==> config.mk <==
export PLATFORM = ihp-sg13g2
export DESIGN_NAME = bcd_updown_counter
export DESIGN_NICKNAME = d
export VERILOG_FILES = /design/src/rtl/bcd_updown_counter.sv
export SDC_FILE = /design/constraint.sdc
export NUM_CORES = 1
export LEC_CHECK = 0
export ABC_AREA = 1
export BUFFER_PORTS_ARGS = -buffer_cell sg13g2_buf_2
export CAP_MARGIN = 40
export CORE_MARGIN = 20
export CORE_UTILIZATION = 56
export CTS_BUF_LIST = sg13g2_buf_2 sg13g2_buf_4 sg13g2_buf_8
export DETAILED_ROUTE_END_ITERATION = 8
export GPL_ROUTABILITY_DRIVEN = 0
export GPL_TIMING_DRIVEN = 0
export PLACE_DENSITY = 0.89
export SETUP_SLACK_MARGIN = 0.15
export SYNTH_ARGS = -nofsm -noshare
export SYNTH_HDL_FRONTEND = slang
export SYNTH_SLANG_ARGS = --single-unit
==> constraint.sdc <==
create_clock -name clk -period 1.1 [get_ports clk]
set_input_delay 0.22 -clock clk [delete_from_list [all_inputs] [get_ports clk]]
set_output_delay 0.22 -clock clk [all_outputs]
set_load 0.03 [all_outputs]
==> src/rtl/bcd_updown_counter.sv <==
// Registered multi-digit BCD up/down counter with synchronous clear, checked
// parallel load, and wrap or saturate behaviour at the range limits.
module bcd_updown_counter #(
  parameter int DIGITS   = 3,
  parameter bit SATURATE = 1'b0
) (
  input  logic                clk,
  input  logic                reset,
  input  logic                clr,
  input  logic                load,
  input  logic [4*DIGITS-1:0] din,
  input  logic                en,
  input  logic                up,
  output logic [4*DIGITS-1:0] q,
  output logic                ovf,
  output logic                unf,
  output logic                err,
  output logic                is_max,
  output logic                is_zero
);
  localparam int W = 4 * DIGITS;
  localparam logic [W-1:0] ALL_NINES = {DIGITS{4'h9}};

  logic [W-1:0]      q_reg, q_next;
  logic [W-1:0]      inc_val, dec_val;
  logic              ovf_reg, ovf_next;
  logic              unf_reg, unf_next;
  logic              err_reg, err_next;
  logic [DIGITS-1:0] nine_vec, zero_vec, din_ok_vec;
  logic              din_valid;

  genvar gi;
  generate
    for (gi = 0; gi < DIGITS; gi++) begin : g_digit
      logic [3:0] cur_digit;
      logic [3:0] din_digit;
      logic       carry_in;
      logic       borrow_in;

      assign cur_digit       = q_reg[4*gi +: 4];
      assign din_digit       = din[4*gi +: 4];
      assign nine_vec[gi]    = (cur_digit == 4'd9);
      assign zero_vec[gi]    = (cur_digit == 4'd0);
      assign din_ok_vec[gi]  = (din_digit <= 4'd9);

      // A digit steps only when every lower digit is at its roll-over value.
      if (gi == 0) begin : g_lsd
        assign carry_in  = 1'b1;
        assign borrow_in = 1'b1;
      end else begin : g_upper
        assign carry_in  = &nine_vec[gi-1:0];
        assign borrow_in = &zero_vec[gi-1:0];
      end

      assign inc_val[4*gi +: 4] = !carry_in ? cur_digit :
                                  (nine_vec[gi] ? 4'd0 : cur_digit + 4'd1);
      assign dec_val[4*gi +: 4] = !borrow_in ? cur_digit :
                                  (zero_vec[gi] ? 4'd9 : cur_digit - 4'd1);
    end
  endgenerate

  assign din_valid = &din_ok_vec;
  assign is_max    = &nine_vec;
  assign is_zero   = &zero_vec;

  always_comb begin
    q_next   = q_reg;
    ovf_next = 1'b0;
    unf_next = 1'b0;
    err_next = 1'b0;
    if (clr) begin
      q_next = '0;
    end else if (load) begin
      if (din_valid) begin
        q_next = din;
      end else begin
        err_next = 1'b1;
      end
    end else if (en) begin
      if (up) begin
        if (is_max) begin
          ovf_next = 1'b1;
          q_next   = SATURATE ? ALL_NINES : '0;
        end else begin
          q_next = inc_val;
        end
      end else begin
        if (is_zero) begin
          unf_next = 1'b1;
          q_next   = SATURATE ? '0 : ALL_NINES;
        end else begin
          q_next = dec_val;
        end
      end
    end
  end

  always_ff @(posedge clk or posedge reset) begin
    if (reset) begin
      q_reg   <= '0;
      ovf_reg <= 1'b0;
      unf_reg <= 1'b0;
      err_reg <= 1'b0;
    end else begin
      q_reg   <= q_next;
      ovf_reg <= ovf_next;
      unf_reg <= unf_next;
      err_reg <= err_next;
    end
  end

  assign q   = q_reg;
  assign ovf = ovf_reg;
  assign unf = unf_reg;
  assign err = err_reg;

endmodule
# Word level (Yosys, flattened, before mapping)
# Cells that the tools add are included.
# W data, S select, Z words.
[op_classes]
add_sub_neg = 6
n_mux = 30
n_eq_ne = 6
n_lt_le_gt_ge = 3
reduce_logical = 14
[ops]
columns = ["op", "n"]
rows = [
  ["$mux W12", 7],
  ["$mux W4", 10],
  ["$mux W1", 13],
  ["$add A4 B1 Y4 const B", 3],
  ["$eq A4 B4 Y1 const B", 3],
  ["$le A4 B4 Y1 const B", 3],
  ["$logic_not A4 Y1", 3],
  ["$sub A4 B1 Y4 const B", 3],
  ["$ne A5 B3 Y1 const B", 2],
  ["$reduce_bool A5 Y1", 2],
  ["$reduce_and A3 Y1", 3],
  ["$reduce_and A4 Y1", 2],
  ["$reduce_and A2 Y1", 3],
  ["$ne A3 B2 Y1 const B", 1],
  ["$reduce_bool A3 Y1", 1],
]
[word_totals]
input_bits = 18
register_bits = 15

# Logic depth before layout (Yosys ltp)
# Gate-level depths: netlist of the first run.
[logic_depth]
depth_word = 8
mapped_depth = 10

# Worst setup path before layout of the first run
# No wires, ideal clock.
[synth_path]
path_type = "register to register"
from = "register q_reg[0] (netlist: q[0])"
to = "register unf_reg (netlist: unf)"
setup_time_ns = 0.131
path_stages_with_launch = 6
setup_slack_ns = -0.079
path_buffers = 0
arrival_ns = 1.048
cell_sequence = "dfrbpq_1 nor2_2 nand3_1 nor3_1 inv_1 nor3_1"
[synth_between]
elab_chain_len = 7
[synth_lines]
columns = ["item", "line_no", "rtl"]
rows = [
  ["start: declaration", "24", "logic [W-1:0] q_reg, q_next;"],
  ["start signal: assignment", "105", "q_reg <= q_next;"],
  ["$logic_not A4 Y1", "43", "assign zero_vec[gi] = (cur_digit == 4'd0);"],
  ["$reduce_and A3 Y1", "64", "assign is_zero = &zero_vec;"],
  ["named net is_zero", "19", "output logic is_zero"],
  ["$mux W1", "88", "if (is_zero) begin"],
  ["$mux W1", "80", "if (up) begin"],
  ["$mux W1", "79", "end else if (en) begin"],
  ["$mux W1", "73", "end else if (load) begin"],
  ["$mux W1", "71", "if (clr) begin"],
  ["named net unf_next", "27", "logic unf_reg, unf_next;"],
  ["end signal: assignment", "107", "unf_reg <= unf_next;"],
  ["end: declaration", "27", ""],
]
# The timed path passes the listed nets, and every way through them passes these cells.
# A chain may end at the register's enable or synchronous reset.

# Worst setup path in the final report of the first run
[layout_path]
from = "register q_reg[4] (netlist: q[4])"
to = "output is_max"
[layout_between]
elab_chain_len = 2
[layout_lines]
columns = ["item", "line_no", "rtl"]
rows = [
  ["$eq A4 B4 Y1", "42", "assign nine_vec[gi] = (cur_digit == 4'd9);"],
  ["$reduce_and A3 Y1", "63", "assign is_max = &nine_vec;"],
  ["end: declaration", "18", "output logic is_max,"],
]
# No other way between the ends.

==> impl_metrics.csv, run 1 <==
group,metric,value,unit
run_status,status,"complete, but fails checks",
run_status,violations_in_the_final_reports,"negative setup slack",
power_and_ir_drop,power.share.switching,33.6,%
clocking,cts_made_buffers,5,
critical_path,cp_slowest_cell,"sg13g2_dfrbpq_2",
clocking,ctsRootBufferMaster,"sg13g2_buf_2",
min_path,holdCritStartpoint,"up",
routing,finalWirelength,6410,um
synth,post_synth_num_cell_types,19,
floorplanning,height_of_the_die,103,um
layout,insertedDiodeCount,0,
critical_path,critPathLaunchType,"flip-flop",
clocking,clk_transition_reported_paths,0.06,ns
timing,fmaxAchievable,890,MHz
global_routing,first_global_vias,1544,
clocking,cts_tree,"done",
power_and_ir_drop,power.net_switching,667,uW
critical_path,path_max_fanout,3,
synth,yosysSeqAreaShare,32.8,%
critical_path,r2r_slack,-0.02,ns
place,port_buffers,34,
critical_path,reg2reg_depth,9,
clocking,holdBufCountCts,0,
layout,commonest_cells_after_routing_fill_and_taps_aside,"67 x sg13g2_nand2_1, 50 x sg13g2_buf_2, 39 x sg13g2_buf_1",
layout,finalNetCount,309,
power_and_ir_drop,intPower,1320,uW
layout,largest_reg_flops,12,
floorplanning,area_inside_the_core_boundary,3800,um2
timing,smallest_setup_slack_after_layout,-0.0236,ns
timing,finalHoldViolations,0,
power_and_ir_drop,p_comb_share,41.8,%
timing,slew_headroom,90.0,%
timing,drv_fanout,0,
critical_path,worstSetupEndpointType,"output pin",
global_routing,grt_antenna_before_repair,0,
synth,ys_ff_latch,15,
routing,drc_errors,0,
floorplanning,die_area,10700,um2
power_and_ir_drop,clkPwrFrac,12.4,%
min_path,min_to,"unf",
timing,layout_min_cycle_time,1.12,ns
run,drv_cap,0,
timing,setup_total_negative_slack,-0.0644,ns
clocking,cts.sinks,15,
place,dp_slack,-0.164,ns
timing,final-setup-viol-count,6,
critical_path,timing.critical_path.slowest_cell_delay,0.21,ns
critical_path,cp.required,0.88,ns
global_routing,first_pass_grt_wire_length,9590,um
floorplanning,chipWidth,103,um
global_routing,grt_start_max_net_pins,9,
routing,route.antenna.remaining_nets,0,
power_and_ir_drop,static-leakage-power,0.0663,uW
layout,stdcell_area,3180,um2
critical_path,critPathKind,"reg -> out",
synth,synthCells,199,
timing,worstMarginPinSlew,0.250,ns
layout,final_core_util,83.6,%
synth,synth_area,2240,um2
timing,clock_skew,0.00961,ns
routing,vias_cell,5.84,
timing,final_max_slew_viol_count,0,
synth,yosysWarningCount,1,
layout,drive_above_1_share,36.1,%
timing,post-route-period-util,102,%
synth,synthesis.area_per_instance,11.3,um2
critical_path,cp_data_arrival_time,0.90,ns
critical_path,chain_of_cells_forming_the_critical_path,"buf_2 -> nand2_2 -> nor2_2 -> nand2_2 -> nor2_2 -> buf_8",
clocking,worstSkewPairLatency,0.19,ns
clocking,htree_num_levels,2,
clocking,cts_max_path_buffers,2,
floorplanning,floorplan.initialDensity,58.9,%
synth,synthesis.nets,217,
power_and_ir_drop,sequentialPowerShare,45.7,%
place,placed_cell_area,2620,um2
power_and_ir_drop,power.density,625,nW/um2
timing,grt_setup_unrepaired,"yes",
routing,detail_route.first_pass.iterations,4,
place,hpwlAfterDp,3980,um
routing,vias_after_detailed_routing,1698,
min_path,hold_path.class,"in -> reg",
routing,first_iter_violations,183,
critical_path,timing.rr.end,"q[8]",
floorplanning,num_tap_cells,0,
floorplanning,design.portCount,35,
routing,avgRoutedWirePerCell,22.0,um
global_routing,grt_overflow,0,
layout,area.growth.synth_to_final,42.0,%
min_path,whs_path_cells,2,
floorplanning,std_cell_rows,16,
layout,layout.cells.most_common,"sg13g2_nand2_1",
critical_path,r2r_start,"q[4]",
global_routing,grt_use_total,8.24,%
power_and_ir_drop,ir_drop,7280,uV
power_and_ir_drop,p_total,1990,uW
## worst max-delay path by stage
stage / slack, ns / cells after the start / to / start
floorplan: 0.11 / 5 / unf / q[8]
global placement: -0.05 / 8 / q[11] / din[10]
detailed placement: -0.16 / 9 / q[4] / load
CTS: 0.006 / 4 / is_zero / q[0]
global route: -0.1 / 11 / q[9] / q[9]
finish: -0.02 / 6 / is_max / q[4]
## power groups by stage
stage          registers (uW)  clock network [uW]  logic, uW
2_1_floorplan             993                   0        322
3_3_place_gp              933                   0        535
3_5_place_dp              935                   0        550
4_1_cts                   905                 253        694
5_1_grt                   914                 278        903
6_report                  909                 247        831
## Yosys cell counts
library cell      n  area share (%)
sg13g2_xnor2_1    3             1.9
sg13g2_a22oi_1    2            0.97
sg13g2_nor2_2     8             3.9
sg13g2_nor2_1    18             5.8
sg13g2_nor3_1     5             2.0
sg13g2_nand2b_1   6             2.4
sg13g2_a21oi_1    6             2.4
sg13g2_o21ai_1    9             3.6
sg13g2_inv_4      2            0.97
sg13g2_inv_1     15             3.6
sg13g2_nand2_2    2            0.97
sg13g2_nor2b_1    5             2.0
sg13g2_a21oi_2    1            0.65
sg13g2_dfrbpq_1  15              33
sg13g2_nor4_1     1            0.49
sg13g2_nand2_1   76              25
sg13g2_nand3_1   20             8.1
sg13g2_buf_2      3             1.2
sg13g2_nand2b_2   2             1.3
## per-layer routing
metal | up-vias | global-route usage (%) | wire length [um]
Metal1 | 832 | - | -
Metal3 | 109 | 12.4 | 2670
Metal4 | 4 | 0.460 | 590
Metal2 | 753 | 21.4 | 3130
Metal5 | - | 0 | 17
## final cells by class
cell class / instances / area (um2)
Multi-Input combinational cell: 164 / 1460
Inverter: 17 / 114
Clock buffer: 6 / 54.4
Timing Repair Buffer: 85 / 764
Clock inverter: 1 / 5.44
Buffer: 3 / 27.2
Sequential cell: 15 / 757
Fill cell: 146 / 624
## repair_timing
item,CTS,global route
resized for setup,17,23
setup endpoints to repair,14,14
setup buffers,34,12
pin swaps,17,13
## per-stage QoR
step	std cells	hold slack [ns]
after floorplan	199	0.279
after global placement	233	0.302
after detailed placement	238	0.305
after CTS	279	0.166
after global routing	291	0.152
final	291	0.180
## kinds of logic (layout without fill, tap and decap cells)
logic type      count (synthesis)  after routing  synth area share, %
flops                          15             15                 32.8
simple gates                  143            143                 51.7
buf+inv                        20            112                 5.83
xor+xnor                        3              3                 1.94
compound gates                 18             18                 7.70
## critical path: cells and delay by family, from the launching register on
| kind | cells | cell delay [ns] |
|---|---|---|
| buffers and inverters | 2 | 0.19 |
| and+or+nand+nor | 4 | 0.31 |
| DFF | 1 | 0.21 |
(Power assumes the default switching activity.)
==> run 2: changes to the inputs <==
CORE_UTILIZATION = 47   (was 56)
PLACE_DENSITY = 0.77   (was 0.89)
==> impl_metrics.csv, run 2 (same netlist as run 1, synthesis figures left out) <==
group,metric,value,unit
run_status,violations_in_the_final_reports,"negative setup slack",
critical_path,cp_data_arrival_time,0.90,ns
power_and_ir_drop,static-leakage-power,0.101,uW
global_routing,first_pass_grt_wire_length,9000,um
layout,finalNetCount,296,
timing,final-setup-viol-count,2,
floorplanning,height_of_the_die,109,um
floorplanning,floorplan.initialDensity,50.8,%
floorplanning,num_tap_cells,0,
layout,insertedDiodeCount,0,
place,hpwlAfterDp,4070,um
clocking,ctsRootBufferMaster,"sg13g2_buf_2",
clocking,htree_num_levels,2,
clocking,cts_tree,"done",
critical_path,critPathLaunchType,"flip-flop",
global_routing,first_global_vias,1511,
timing,timing.hold.ws,0.187,ns
layout,stdcell_area,3110,um2
routing,detail_route.first_pass.iterations,4,
clocking,cts_max_path_buffers,2,
floorplanning,chipWidth,109,um
timing,smallest_setup_slack_after_layout,-0.0200,ns
critical_path,chain_of_cells_forming_the_critical_path,"nor2_2 -> nand3_1 -> nor3_2 -> buf_8",
timing,finalHoldViolations,0,
global_routing,grt_overflow,0,
layout,final_core_util,70.4,%
layout,multi_input_comb_area,1500,um2
min_path,hold_path.class,"in -> reg",
layout,commonest_cells_after_routing_fill_and_taps_aside,"60 x sg13g2_nand2_1, 48 x sg13g2_buf_2, 30 x sg13g2_buf_1",
timing,final_max_slew_viol_count,0,
critical_path,worstSetupEndpointType,"output pin",
run,drv_cap,0,
clocking,cts.sinks,15,
critical_path,path_max_fanout,3,
global_routing,grt_use_total,6.66,%
floorplanning,std_cell_rows,17,
critical_path,cp.required,0.88,ns
clocking,worstSkewPairLatency,0.19,ns
routing,avgRoutedWirePerCell,20.8,um
layout,largest_reg_flops,12,
power_and_ir_drop,power.density,616,nW/um2
min_path,holdCritStartpoint,"up",
timing,grt_setup_unrepaired,"yes",
place,placed_cell_area,2620,um2
place,dp_slack,-0.151,ns
routing,vias_after_detailed_routing,1536,
critical_path,reg2reg_depth,8,
critical_path,r2r_slack,-0.01,ns
critical_path,timing.rr.end,"q[7]",
timing,layout_min_cycle_time,1.12,ns
clocking,cts_made_buffers,5,
place,post-place-cells,238,
floorplanning,design.portCount,35,
timing,worstMarginPinSlew,0.243,ns
layout,area.sequential,757,um2
global_routing,grt_antenna_before_repair,0,
routing,vias_cell,5.51,
layout,layout.cells.most_common,"sg13g2_nand2_1",
floorplanning,die_area,11900,um2
run_status,status,"complete, but fails checks",
timing,clock_skew,0.0149,ns
critical_path,critPathKind,"reg -> out",
routing,first_iter_violations,113,
timing,drv_fanout,0,
routing,route.antenna.remaining_nets,0,
global_routing,grt_start_max_net_pins,9,
floorplanning,area_inside_the_core_boundary,4410,um2
min_path,min_to,"unf",
critical_path,cp_slowest_cell,"sg13g2_dfrbpq_2",
critical_path,r2r_start,"q[0]",
layout,layout.cells.non_filler,279,
timing,post-route-period-util,102,%
layout,drive_above_1_share,39.4,%
routing,finalWirelength,5810,um
timing,slew_headroom,90.3,%
min_path,whs_path_cells,2,
routing,drc_errors,0,
critical_path,timing.critical_path.slowest_cell_delay,0.21,ns
place,port_buffers,34,
layout,layout.filler_cells,228,
timing,fmaxAchievable,893,MHz
clocking,clk_transition_reported_paths,0.05,ns
layout,area.growth.synth_to_final,38.7,%
power_and_ir_drop,ir_drop,7550,uV
run 2: how the worst max path moves through the flow:
| stage | start | end | slack [ns] |
|---|---|---|---|
| after detailed placement | load | q[7] | -0.15 |
| after global placement | din[6] | q[11] | -0.01 |
| after CTS | q[0] | is_zero | 0.002 |
| final | q[0] | is_zero | -0.02 |
| after global routing | q[0] | is_zero | -0.07 |
| after floorplan | q[8] | unf | 0.11 |
run 2: power breakdown:
part | switching [uW] | total, uW | internal, uW
Clock | 145 | 272 | 127
Combinational | 440 | 740 | 300
Sequential | 49.6 | 900 | 851
Total | 635 | 1910 | 1280
run 2: timing repair:
item | CTS | global route
setup buffers | 30 | 3
setup endpoints to repair | 13 | 16
gates resized for setup | 19 | 23
hold buffers | 0 | 0
pin swaps | 15 | 9
run 2: layout make-up:
cell class / count / area share [%]
Clock inverter: 1 / 0.175
Inverter: 17 / 3.50
Multi-Input combinational cell: 164 / 48.2
Clock buffer: 7 / 2.04
Sequential cell: 15 / 24.4
Buffer: 3 / 0.876
Timing Repair Buffer: 72 / 20.9
run 2: stage by stage:
step | TNS (ns) | power [uW]
after detailed placement | -1.22 | 1490
final | -0.0315 | 1910
after global routing | -0.341 | 2010
after CTS | 0 | 1850
after global placement | -0.0807 | 1480
after floorplan | 0 | 1310
run 2: critical path: cells and delay by family (launching register included):
family,cells,cell delay [ns]
buffers and inverters,1,0.12
and+or+nand+nor,3,0.39
DFF,1,0.21
run 2: layer usage:
layer   up-vias  global-route usage, %  routed length [um]
Metal1      802                      -                   -
Metal2      688                   17.5                3210
Metal3       46                   10.1                2380
Metal4        0                      0                 221
Metal5        -                      0                   0
==> run 3: changes to the inputs <==
CORE_MARGIN = not set   (was 20)
CTS_BUF_LIST = not set   (was sg13g2_buf_2 sg13g2_buf_4 sg13g2_buf_8)
==> impl_metrics.csv, run 3 (same netlist as run 1, synthesis figures left out) <==
group,metric,value,unit
global_routing,grt_overflow,0,
critical_path,worst_setup_path_startpoint,"q[0]",
layout,finalNetCount,316,
critical_path,timing.rr.end,"q[4]",
timing,finalHoldViolations,0,
clocking,htree_num_levels,2,
timing,worstMarginPinSlew,0.238,ns
timing,timing.hold.ws,0.183,ns
critical_path,cp_data_arrival_time,0.93,ns
critical_path,path_max_fanout,4,
timing,layout_min_cycle_time,1.15,ns
power_and_ir_drop,clkPwrFrac,11.6,%
timing,final-setup-viol-count,8,
clocking,cts_made_buffers,5,
layout,largest_reg_flops,12,
power_and_ir_drop,p_comb_share,43.8,%
critical_path,r2r_slack,-0.03,ns
routing,route.antenna.remaining_nets,0,
timing,fmaxAchievable,870,MHz
routing,finalWirelength,6570,um
timing,post-route-period-util,104,%
critical_path,critPathKind,"reg -> out",
timing,setup_total_negative_slack,-0.189,ns
floorplanning,std_cell_rows,17,
floorplanning,design.portCount,35,
layout,commonest_cells_after_routing_fill_and_taps_aside,"59 x sg13g2_nand2_1, 48 x sg13g2_buf_1, 45 x sg13g2_buf_2",
floorplanning,num_tap_cells,0,
power_and_ir_drop,sequentialPowerShare,44.5,%
routing,first_iter_violations,103,
routing,avgRoutedWirePerCell,22.0,um
power_and_ir_drop,power.net_switching,670,uW
global_routing,grt_start_max_net_pins,9,
power_and_ir_drop,power.share.switching,33.2,%
clocking,holdBufCountCts,0,
critical_path,critical_path.endpoint,"is_max",
power_and_ir_drop,power.density,608,nW/um2
routing,vias_after_detailed_routing,1669,
timing,smallest_setup_slack_after_layout,-0.0495,ns
routing,vias_cell,5.60,
critical_path,critPathLaunchType,"flip-flop",
layout,final_core_util,75.1,%
place,hpwlAfterDp,4030,um
timing,slew_headroom,90.5,%
clocking,worstSkewPairLatency,0.19,ns
timing,grt_setup_unrepaired,"yes",
critical_path,worstSetupEndpointType,"output pin",
floorplanning,floorplan.initialDensity,50.8,%
power_and_ir_drop,ir_drop,7480,uV
critical_path,reg2reg_depth,9,
clocking,clk_transition_reported_paths,0.05,ns
power_and_ir_drop,intPower,1340,uW
power_and_ir_drop,static-leakage-power,0.0896,uW
place,port_buffers,34,
routing,detail_route.first_pass.iterations,4,
routing,drc_errors,0,
critical_path,r2r_start,"q[3]",
place,dp_slack,-0.174,ns
layout,insertedDiodeCount,0,
critical_path,cp.required,0.88,ns
run_status,status,"complete, but fails checks",
clocking,ctsRootBufferMaster,"sg13g2_buf_2",
timing,drv_fanout,0,
clocking,cts.sinks,15,
floorplanning,area_inside_the_core_boundary,4410,um2
timing,final_max_slew_viol_count,0,
min_path,hold_path.class,"in -> reg",
clocking,cts_max_path_buffers,2,
floorplanning,die_area,10800,um2
floorplanning,chipWidth,104,um
layout,area.growth.synth_to_final,47.9,%
run_status,violations_in_the_final_reports,"negative setup slack",
floorplanning,height_of_the_die,104,um
layout,layout.cells.most_common,"sg13g2_nand2_1",
timing,clock_skew,0.00776,ns
run,drv_cap,0,
global_routing,first_global_vias,1556,
global_routing,first_pass_grt_wire_length,9280,um
global_routing,grt_use_total,7.74,%
clocking,cts_tree,"done",
layout,drive_above_1_share,37.2,%
global_routing,grt_antenna_before_repair,0,
[run 3: metal layers]
metal   share of wire (%)  up-vias  GRT usage, %  routed length, um
Metal1                  -      848             -                  -
Metal2                 46      720          19.9               3050
Metal3                 42       98          12.1               2740
Metal4                 11        3             0                726
Metal5               0.67        -             0                 44
[run 3: worst max-delay path, stage by stage, from the launching register on]
cell	delay, ns
sg13g2_dfrbpq_2	0.21
sg13g2_buf_1	0.10
sg13g2_nand2_1	0.07
sg13g2_nor2_2	0.09
sg13g2_nand2_2	0.09
sg13g2_nor2_2	0.08
sg13g2_buf_8	0.10
[run 3: power by group through the flow]
stage	clock network [uW]	logic, uW	registers, uW
6_report	234	883	897
4_1_cts	237	713	902
3_5_place_dp	0	552	938
2_1_floorplan	0	322	993
3_3_place_gp	0	536	934
5_1_grt	262	963	903
[run 3: cell type report]
cell class | count | area [um2]
inverters | 17 | 114
plain buffers | 3 | 27.2
multi-input cells | 164 | 1490
repair buffers | 92 | 869
clock buffers | 6 | 52.6
clock inverters | 1 | 5.44
flip-flops and latches | 15 | 757
fillers | 226 | 1100
[run 3: how the worst min path moves through the flow]
stage                     slack, ns  endpoint  depth (start not counted)  start
after global placement         0.31      q[7]                          2   q[7]
after global routing           0.16       unf                          2     up
final                          0.18       unf                          2     up
after detailed placement       0.31      q[5]                          2   q[5]
after CTS                      0.17       unf                          2     up
after floorplan                0.28       unf                          1     up
[run 3: stage by stage]
stage	power, uW	instance area [um2]	instances
finish	2010	3310	298
global route	2130	3310	298
CTS	1850	3010	280
detailed placement	1490	2620	238
global placement	1470	2580	233
floorplan	1310	2270	199
[run 3: timing repair]
| action | in CTS | in global routing |
|---|---|---|
| pin swaps | 18 | 21 |
| endpoints found under the hold margin | 0 | 0 |
| setup buffers | 35 | 18 |
| resized for setup | 18 | 35 |
| setup endpoints to repair | 13 | 15 |
